$ cat config.mk
export PLATFORM = ihp-sg13g2
export DESIGN_NAME = router_output_arbiter
export DESIGN_NICKNAME = d
export VERILOG_FILES = /design/src/rtl/router_output_arbiter.sv
export SDC_FILE = /design/constraint.sdc
export NUM_CORES = 1
export LEC_CHECK = 0
export ABC_AREA = 1
export BUFFER_PORTS_ARGS = -buffer_cell sg13g2_buf_2
export CAP_MARGIN = 5
export CELL_PAD_IN_SITES_DETAIL_PLACEMENT = 1
export CELL_PAD_IN_SITES_GLOBAL_PLACEMENT = 2
export CORE_MARGIN = 22
export CORE_UTILIZATION = 24
export DETAILED_ROUTE_END_ITERATION = 10
export PLACE_DENSITY_LB_ADDON = 0.3
export REMOVE_ABC_BUFFERS = 1
export SYNTH_ARGS = -nofsm -noshare
export SYNTH_HDL_FRONTEND = slang
export SYNTH_SLANG_ARGS = --single-unit
$ cat constraint.sdc
create_clock -name clk -period 1.79 [get_ports clk]
set_input_delay 0 -clock clk [delete_from_list [all_inputs] [get_ports clk]]
set_output_delay 0 -clock clk [all_outputs]
set_load 0.01 [all_outputs]
$ cat src/rtl/router_output_arbiter.sv
`default_nettype none
// ============================================================================
// Module   : router_output_arbiter
// Purpose  : Per-output-port wormhole arbiter. Round-robin picks one of
//            NUM_REQ input ports. The grant is held from the head flit to the
//            tail flit. A stall watchdog and a packet counter support the mesh
//            deadlock checks.
// Revision : 1.0 - initial release
// ============================================================================
module router_output_arbiter #(
  parameter int NUM_REQ  = 5,
  parameter int WIDTH    = 32,
  parameter int WD_LIMIT = 64
) (
  input  logic                       clk,
  input  logic                       rst_n,
  input  logic [NUM_REQ-1:0]         in_valid,
  input  logic [NUM_REQ*WIDTH-1:0]   in_data,
  input  logic [NUM_REQ-1:0]         in_tail,
  output logic [NUM_REQ-1:0]         in_ready,
  output logic                       out_valid,
  output logic [WIDTH-1:0]           out_data,
  output logic                       out_tail,
  input  logic                       out_ready,
  output logic [$clog2(NUM_REQ)-1:0] grant_id,
  output logic                       busy,
  output logic                       stall_alarm,
  input  logic                       alarm_clr,
  output logic [15:0]                pkt_count
);

  localparam int GW = $clog2(NUM_REQ);
  localparam logic [GW-1:0] LAST_IDX = GW'(NUM_REQ - 1);
  localparam logic [GW:0]   NREQ_W   = (GW+1)'(NUM_REQ);
  localparam logic [15:0]   WD_MAX   = 16'(WD_LIMIT);

  typedef enum logic [0:0] {IDLE = 1'b0, LOCKED = 1'b1} state_t;

  state_t        state;
  logic [GW-1:0] rr_ptr;
  logic [15:0]   wd_cnt;

  logic [GW-1:0] winner;
  logic          any_req;
  logic          locked;
  logic          sel_valid;
  logic [WIDTH-1:0] sel_data;
  logic          sel_tail;
  logic          xfer;
  logic          stalled;
  logic [15:0]   wd_next;
  logic          alarm_set;
  logic [GW-1:0] next_ptr;

  assign locked  = (state == LOCKED);
  assign busy    = locked;
  assign any_req = |in_valid;

  // Round-robin search: first requesting port at or above rr_ptr, wrapping.
  always_comb begin
    logic [GW:0] pos;
    logic        found;
    winner = '0;
    found  = 1'b0;
    pos    = '0;
    for (int k = 0; k < NUM_REQ; k++) begin
      pos = {1'b0, rr_ptr} + (GW+1)'(k);
      if (pos >= NREQ_W) pos = pos - NREQ_W;
      if (!found && in_valid[pos[GW-1:0]]) begin
        winner = pos[GW-1:0];
        found  = 1'b1;
      end
    end
  end

  // Select the owner's flit and steer its ready; nothing passes outside LOCKED.
  always_comb begin
    sel_valid = 1'b0;
    sel_data  = '0;
    sel_tail  = 1'b0;
    in_ready  = '0;
    for (int i = 0; i < NUM_REQ; i++) begin
      if (grant_id == GW'(i)) begin
        sel_valid   = in_valid[i];
        sel_data    = in_data[i*WIDTH +: WIDTH];
        sel_tail    = in_tail[i];
        in_ready[i] = locked & out_ready;
      end
    end
    out_valid = locked & sel_valid;
    out_data  = locked ? sel_data : '0;
    out_tail  = locked & sel_tail;
  end

  assign xfer     = out_valid & out_ready;
  assign stalled  = out_valid & ~out_ready;
  assign next_ptr = (grant_id == LAST_IDX) ? '0 : grant_id + 1'b1;

  // Watchdog next value: counts blocked cycles, clears on transfer or in IDLE,
  // and holds through a source bubble.
  always_comb begin
    wd_next = wd_cnt;
    if (!locked || xfer) begin
      wd_next = '0;
    end else if (stalled && (wd_cnt < WD_MAX)) begin
      wd_next = wd_cnt + 16'd1;
    end
  end

  assign alarm_set = stalled && (wd_next == WD_MAX);

  // Arbitration FSM: IDLE picks a winner, LOCKED holds it until the tail moves.
  always_ff @(posedge clk or negedge rst_n) begin
    if (!rst_n) begin
      state    <= IDLE;
      rr_ptr   <= '0;
      grant_id <= '0;
    end else begin
      case (state)
        IDLE: begin
          if (any_req) begin
            grant_id <= winner;
            state    <= LOCKED;
          end
        end
        LOCKED: begin
          if (xfer && out_tail) begin
            state  <= IDLE;
            rr_ptr <= next_ptr;
          end
        end
        default: state <= IDLE;
      endcase
    end
  end

  // Sticky stall alarm; a new stall detection beats a simultaneous clear.
  always_ff @(posedge clk or negedge rst_n) begin
    if (!rst_n) begin
      wd_cnt      <= '0;
      stall_alarm <= 1'b0;
    end else if (alarm_set) begin
      wd_cnt      <= wd_next;
      stall_alarm <= 1'b1;
    end else if (alarm_clr) begin
      wd_cnt      <= '0;
      stall_alarm <= 1'b0;
    end else begin
      wd_cnt      <= wd_next;
    end
  end

  // Count forwarded tail flits, wrapping at 16 bits.
  always_ff @(posedge clk or negedge rst_n) begin
    if (!rst_n) begin
      pkt_count <= '0;
    end else if (xfer && out_tail) begin
      pkt_count <= pkt_count + 16'd1;
    end
  end

endmodule
`default_nettype wire

# After elaboration in Yosys (flattened, before gate mapping)
# Index checks and enable logic that the tools add are counted.
# op_classes
n_addsub,12
magnitude_cmp,11
eq_ne,5
mux,55
n_bitwise,7
n_reduce_logical,18
# ops
op,count
$mux 32,6
$mux 16,4
$mux 3,11
$add 16x1->16 const B,2
$mux 1,28
$lt 3x4->1 const B,5
$eq 16x7->1 const B,1
$ge 4x3->1 const B,4
$lt 16x7->1 const B,1
$bmux 1 s3,5
$sub 3x3->3 const B,5
$add 3x2->4 const B,2
$logic_and 1x1->1,7
$eq 3x2->1 const B,2
$and 1x1->1,5
$logic_not 1->1,5
$reduce_or 5->1,1
$add 3x1->4 const B,1
$add 3x3->4 const B,1
$reduce_and 2->1,2
$add 3x1->3 const B,1
$eq 3x1->1 const B,1
$eq 3x3->1 const B,1
$ge 3x3->1 const B,1
other kinds (5),6
# totals
register_bits,40
inputBits,174
wordCells,114

# Logic depth before layout (Yosys ltp)
# logic_depth
ltp_word,17
mapped_depth,17

# Worst setup path before layout
# OpenSTA, ideal clock, no wires.
# synth_path
path_type,reg2reg
start,reg grant_id[0]
end,reg wd_cnt[6]
t_arrival_ns,1.333
required_time_ns,1.672
path_slack_ns,0.339
path_stages_with_launch,16
n_path_buf,1
period_less_slack_ns,1.451
cell_sequence,dfrbpq_1 -> inv_2 -> nor3_2 -> buf_8 -> nand2_2 -> nand3_1 -> nor2b_2 -> nor3_2 -> nand3_1 -> nor2_2 -> nand4_1 -> nand2_2 -> nand2_2 -> nor2b_2 -> nand2_2 -> nand2_1
# synth_via
elab_chain_cells,14
# synth_rtl
element,line,rtl
start: declaration,25,"output logic [$clog2(NUM_REQ)-1:0] grant_id,"
start signal: assignment,122,grant_id <= winner;
$logic_not 3->1,83,if (grant_id == GW'(i)) begin
$mux 1 (4 in series),83,
$mux 1 *,83,
$and 1x1->1 *,90,out_valid = locked & sel_valid;
$and 1x1->1,96,assign stalled = out_valid & ~out_ready;
$logic_and 1x1->1,105,end else if (stalled && (wd_cnt < WD_MAX)) begin
$mux 16,105,
$mux 16,103,if (!locked || xfer) begin
$eq 16x7->1,110,assign alarm_set = stalled && (wd_next == WD_MAX);
$logic_and 1x1->1,110,
$mux 16 *,142,end else if (alarm_set) begin
end signal: assignment,143,wd_cnt <= wd_next;
end signal: assignment,149,wd_cnt <= wd_next;
end: declaration,41,logic [15:0] wd_cnt;
# Mark *: on every way between the ends. The rest lies on a longest branch, timed or not.
# A chain may end at the register's enable or synchronous reset.

# Worst setup path in the final report
# layout_path
start,reg grant_id[0]
end,out out_data[15]
# layout_via
elab_chain_cells,7
# layout_rtl
element,line,rtl
$logic_not 3->1,83,
$mux 32 (4 in series),83,
$mux 32 *,83,
$mux 32 *,91,out_data = locked ? sel_data : '0;
end: declaration,22,"output logic [WIDTH-1:0] out_data,"
# Marks and branches as above.

==> impl_metrics.toml <==
[worst_setup_path]
critical_path_peak_fanout = 8
crit_required_ps = 1790
setup.worst_path.start_class = "flip-flop"
timing.critical_path.arrival_ps = 1650
worstSetupPathType = "reg -> out"
setup.worst_path.end_class = "output pin"
worstRegToRegCells = 13

[timing]
rsz0062_at_grt = "no"
worst_setup_slack_after_layout_ps = 139.9
worstMarginPinSlew_ps = 304.5
timing.final.setup_violations = 0
timing.fmax_mhz = 606.0
finalSetupTns_ps = 0
final_max_slew_viols = 0
skew_ps = 2.069
min_cycle_time_layout_ps = 1650
fanout_violations = 0
report.final.hold_viol_count = 0
final_period_utilization_pct = 92.19
slew-limit-headroom_pct = 87.85

[pwr]
pwr-share-seq_pct = 31.1
report.power.total_uw = 4766
power_density_mw_per_mm2 = 564.2
intPower_uw = 2817
pwr-share-clk_pct = 12.7
switchingPower_uw = 1948
power.static_leakage_uw = 0.9698
pwr-share-comb_pct = 56.2
irDropWorstVdd_uv = 8282
sw_frac_of_total_pct = 40.87

[route]
routed-via-count = 4409
drt-metal2-wl_mm = 11.36
vias_per_cell = 5.840
wirelength_mm = 24.87
drt-initial-drc-count = 172
wl_metal4_um = 319
drc_errors = 0
drt_first_pass_iters = 4
metal3_length_mm = 13.19
avgRoutedWirePerCell_um = 32.93
antenna_violating_nets_post_route = 0

[placement]
detailedPlacementHpwl_mm = 21.87
routabilityCongestion = 0.6660
numPortBuffers = 233
dpl_ws_ps = 83.23

[logic_synthesis]
syn_avg_cell_area_um2 = 12.11
post_synth_num_cell_types = 30
synthesis.yosys.warnings = 1
synth_top_area_share_pct = 32.50
ff_latch_count_synth = 40
synth-seq-area-share_pct = 32.50
post-synth-top-area-cell = "sg13g2_dfrbpq_1"
cell_area_after_synthesis_mm2 = 0.006031
synthesis.instances = 498
leading_cell_types_by_total_area_after_synthesis = "sg13g2_dfrbpq_1 (33%), sg13g2_a22oi_1 (12%), sg13g2_nand2_1 (9.0%), sg13g2_nor2_1 (7.8%), sg13g2_nand3_1 (6.5%)"

[global_routing]
grt.total_usage_pct = 7.747
grt_first_pass_wirelength_mm = 35.60
grt_overflow_total = 0
pin_count_of_the_biggest_net_entering_global_routing = 9
grt_use_metal2_pct = 16.38
antenna_violations_before_repair = 0
groute.layer.metal4.usage_pct = 0.1822
first_global_vias = 4633
grt-busiest-layer = "Metal2"
groute.layer.metal3.usage_pct = 14.56

[floorplanning]
dieArea_mm2 = 0.04101
initial_core_util_pct = 24.57
number_of_tapcells = 0
die_w_um = 202.5
rows = 41
core_area_mm2 = 0.02455
die_height_um = 202.5
boundaryPins = 234

[layout]
antenna_cell_count = 0
final_nets = 931
filler_cell_count = 1931
ratio_of_cells_with_drive_above_1_in_the_final_layout_pct = 36.82
area_delta_synth_final_pct = 40.04

[clock_tree]
cts.sinks = 40
cts_tree = "done"
total_cts_buffers = 9
clkSlewWorstSetupHoldPaths_ps = 30
clock-root-buffer = "sg13g2_buf_8"
insertion_delay_ps = 170
cts-htree-levels = 3
clock_path_buffers = 2

[job]
timing.max_cap.violations = 0

[outcome]
outcome = "completed"

[worst_hold_path]
hold_path_class = "in -> async"
-- logic make-up (layout without fill, tap and decap cells) --
kind of cell / after synthesis / in the layout / share of synthesized area [%]
xor gates and xnor gates: 15 / 15 / 3.612
buffers and inverters: 66 / 323 / 7.915
DFF: 40 / 40 / 32.50
AOI/OAI and AO/OA: 109 / 109 / 18.47
and+or+nand+nor: 268 / 268 / 37.50
-- synthesized netlist by cell type (all sizes together) --
cell type / instances
nand3: 43
xor2: 5
or2: 1
o21ai: 16
a22oi: 64
nand4: 6
nor2: 73
nor4: 1
xnor2: 10
nor3: 14
nand3b: 3
nor2b: 19
and2: 18
a221oi: 2
dfrbpq: 40
buf: 28
inv: 38
a21oi: 27
nand2b: 8
nand2: 81
and3: 1
-- per-stage QoR --
step           utilization, %  hold slack (ps)  cell area [um2]  std cells
6_report                34.41            71.36             8446        755
3_5_place_dp            33.32            175.5             8179        744
3_3_place_gp            33.32            180.0             8179        744
2_1_floorplan               -            55.85             5768        470
4_1_cts                 34.25            74.92             8408        754
5_1_grt                 34.41            75.43             8446        755
-- layer usage --
metal,share of wire (%),vias to the layer above
Metal5,0,-
Metal3,53,48
Metal2,46,2114
Metal4,1.3,0
Metal1,-,2247
-- power groups by stage --
stage / combinational [uW] / clock [uW] / sequential [uW]
6_report: 2680 / 605 / 1480
5_1_grt: 2950 / 649 / 1500
4_1_cts: 2670 / 616 / 1480
3_5_place_dp: 2660 / 0 / 1490
3_3_place_gp: 2640 / 0 / 1480
2_1_floorplan: 1470 / 0 / 1490
-- path summary, 6_finish.rpt --
check,start,to,slack [ps]
max,grant_id[0]$_DFFE_PN0P_,out_data[15],140
min,rst_n,pkt_count[14]$_DFFE_PN0P_,70
max reg2reg,rr_ptr[2]$_DFFE_PN0P_,grant_id[0]$_DFFE_PN0P_,170
min reg2reg,wd_cnt[9]$_DFF_PN0_,wd_cnt[9]$_DFF_PN0_,270
max in group asynchronous,rst_n,wd_cnt[15]$_DFF_PN0_,1160
min in group clk,out_ready,wd_cnt[0]$_DFF_PN0_,160
-- final cells by class --
type	count	area [um2]	area share (%)
clock buffers	9	212.3	2.513
multi-input cells	392	3609	42.73
repair buffers	276	2448	28.98
inverters	38	215.9	2.556
flip-flops and latches	40	1961	23.22
-- placed cells by master, fill, tap and decap left out, types with 2 or more instances in the layout --
master / n
sg13g2_o21ai_1: 16
sg13g2_xnor2_1: 10
sg13g2_xor2_1: 5
sg13g2_nand3b_1: 3
sg13g2_a22oi_1: 64
sg13g2_buf_2: 240
sg13g2_nand2b_1: 7
sg13g2_inv_1: 33
sg13g2_nor3_2: 3
sg13g2_a21oi_1: 27
sg13g2_nor2_1: 65
sg13g2_dfrbpq_1: 39
sg13g2_nand2_1: 73
sg13g2_nand4_1: 6
sg13g2_inv_2: 5
sg13g2_buf_1: 35
sg13g2_nor2b_2: 3
sg13g2_nor2_2: 8
sg13g2_and2_1: 18
sg13g2_buf_8: 9
sg13g2_nor2b_1: 16
sg13g2_a221oi_1: 2
sg13g2_nand3_1: 43
sg13g2_nor3_1: 11
sg13g2_nand2_2: 8
-- flip-flops by register name, summed over array words and instances, names as in the netlist --
name / count
busy: 1
stall_alarm: 1
grant_id: 3
wd_cnt: 16
pkt_count: 16
rr_ptr: 3
-- worst max-delay path, stage by stage, from the launching register on --
cell             delay, ps
sg13g2_dfrbpq_1        250
sg13g2_inv_2            70
sg13g2_nor3_2          100
sg13g2_buf_2           160
sg13g2_buf_1           140
sg13g2_buf_1           190
sg13g2_buf_1           210
sg13g2_a22oi_1         110
sg13g2_nand3_1          70
sg13g2_and2_1           90
sg13g2_buf_2            90
-- timing repair --
| item | 4_1_cts | 5_1_grt |
|---|---|---|
| setup endpoints to repair | 0 | 23 |
| hold buffers | 1 | 0 |
| setup buffers | 0 | 1 |
| gates resized for setup | 0 | 11 |
| hold endpoints to repair | 3 | 0 |
Note: power is estimated with default switching activity, not from simulation.
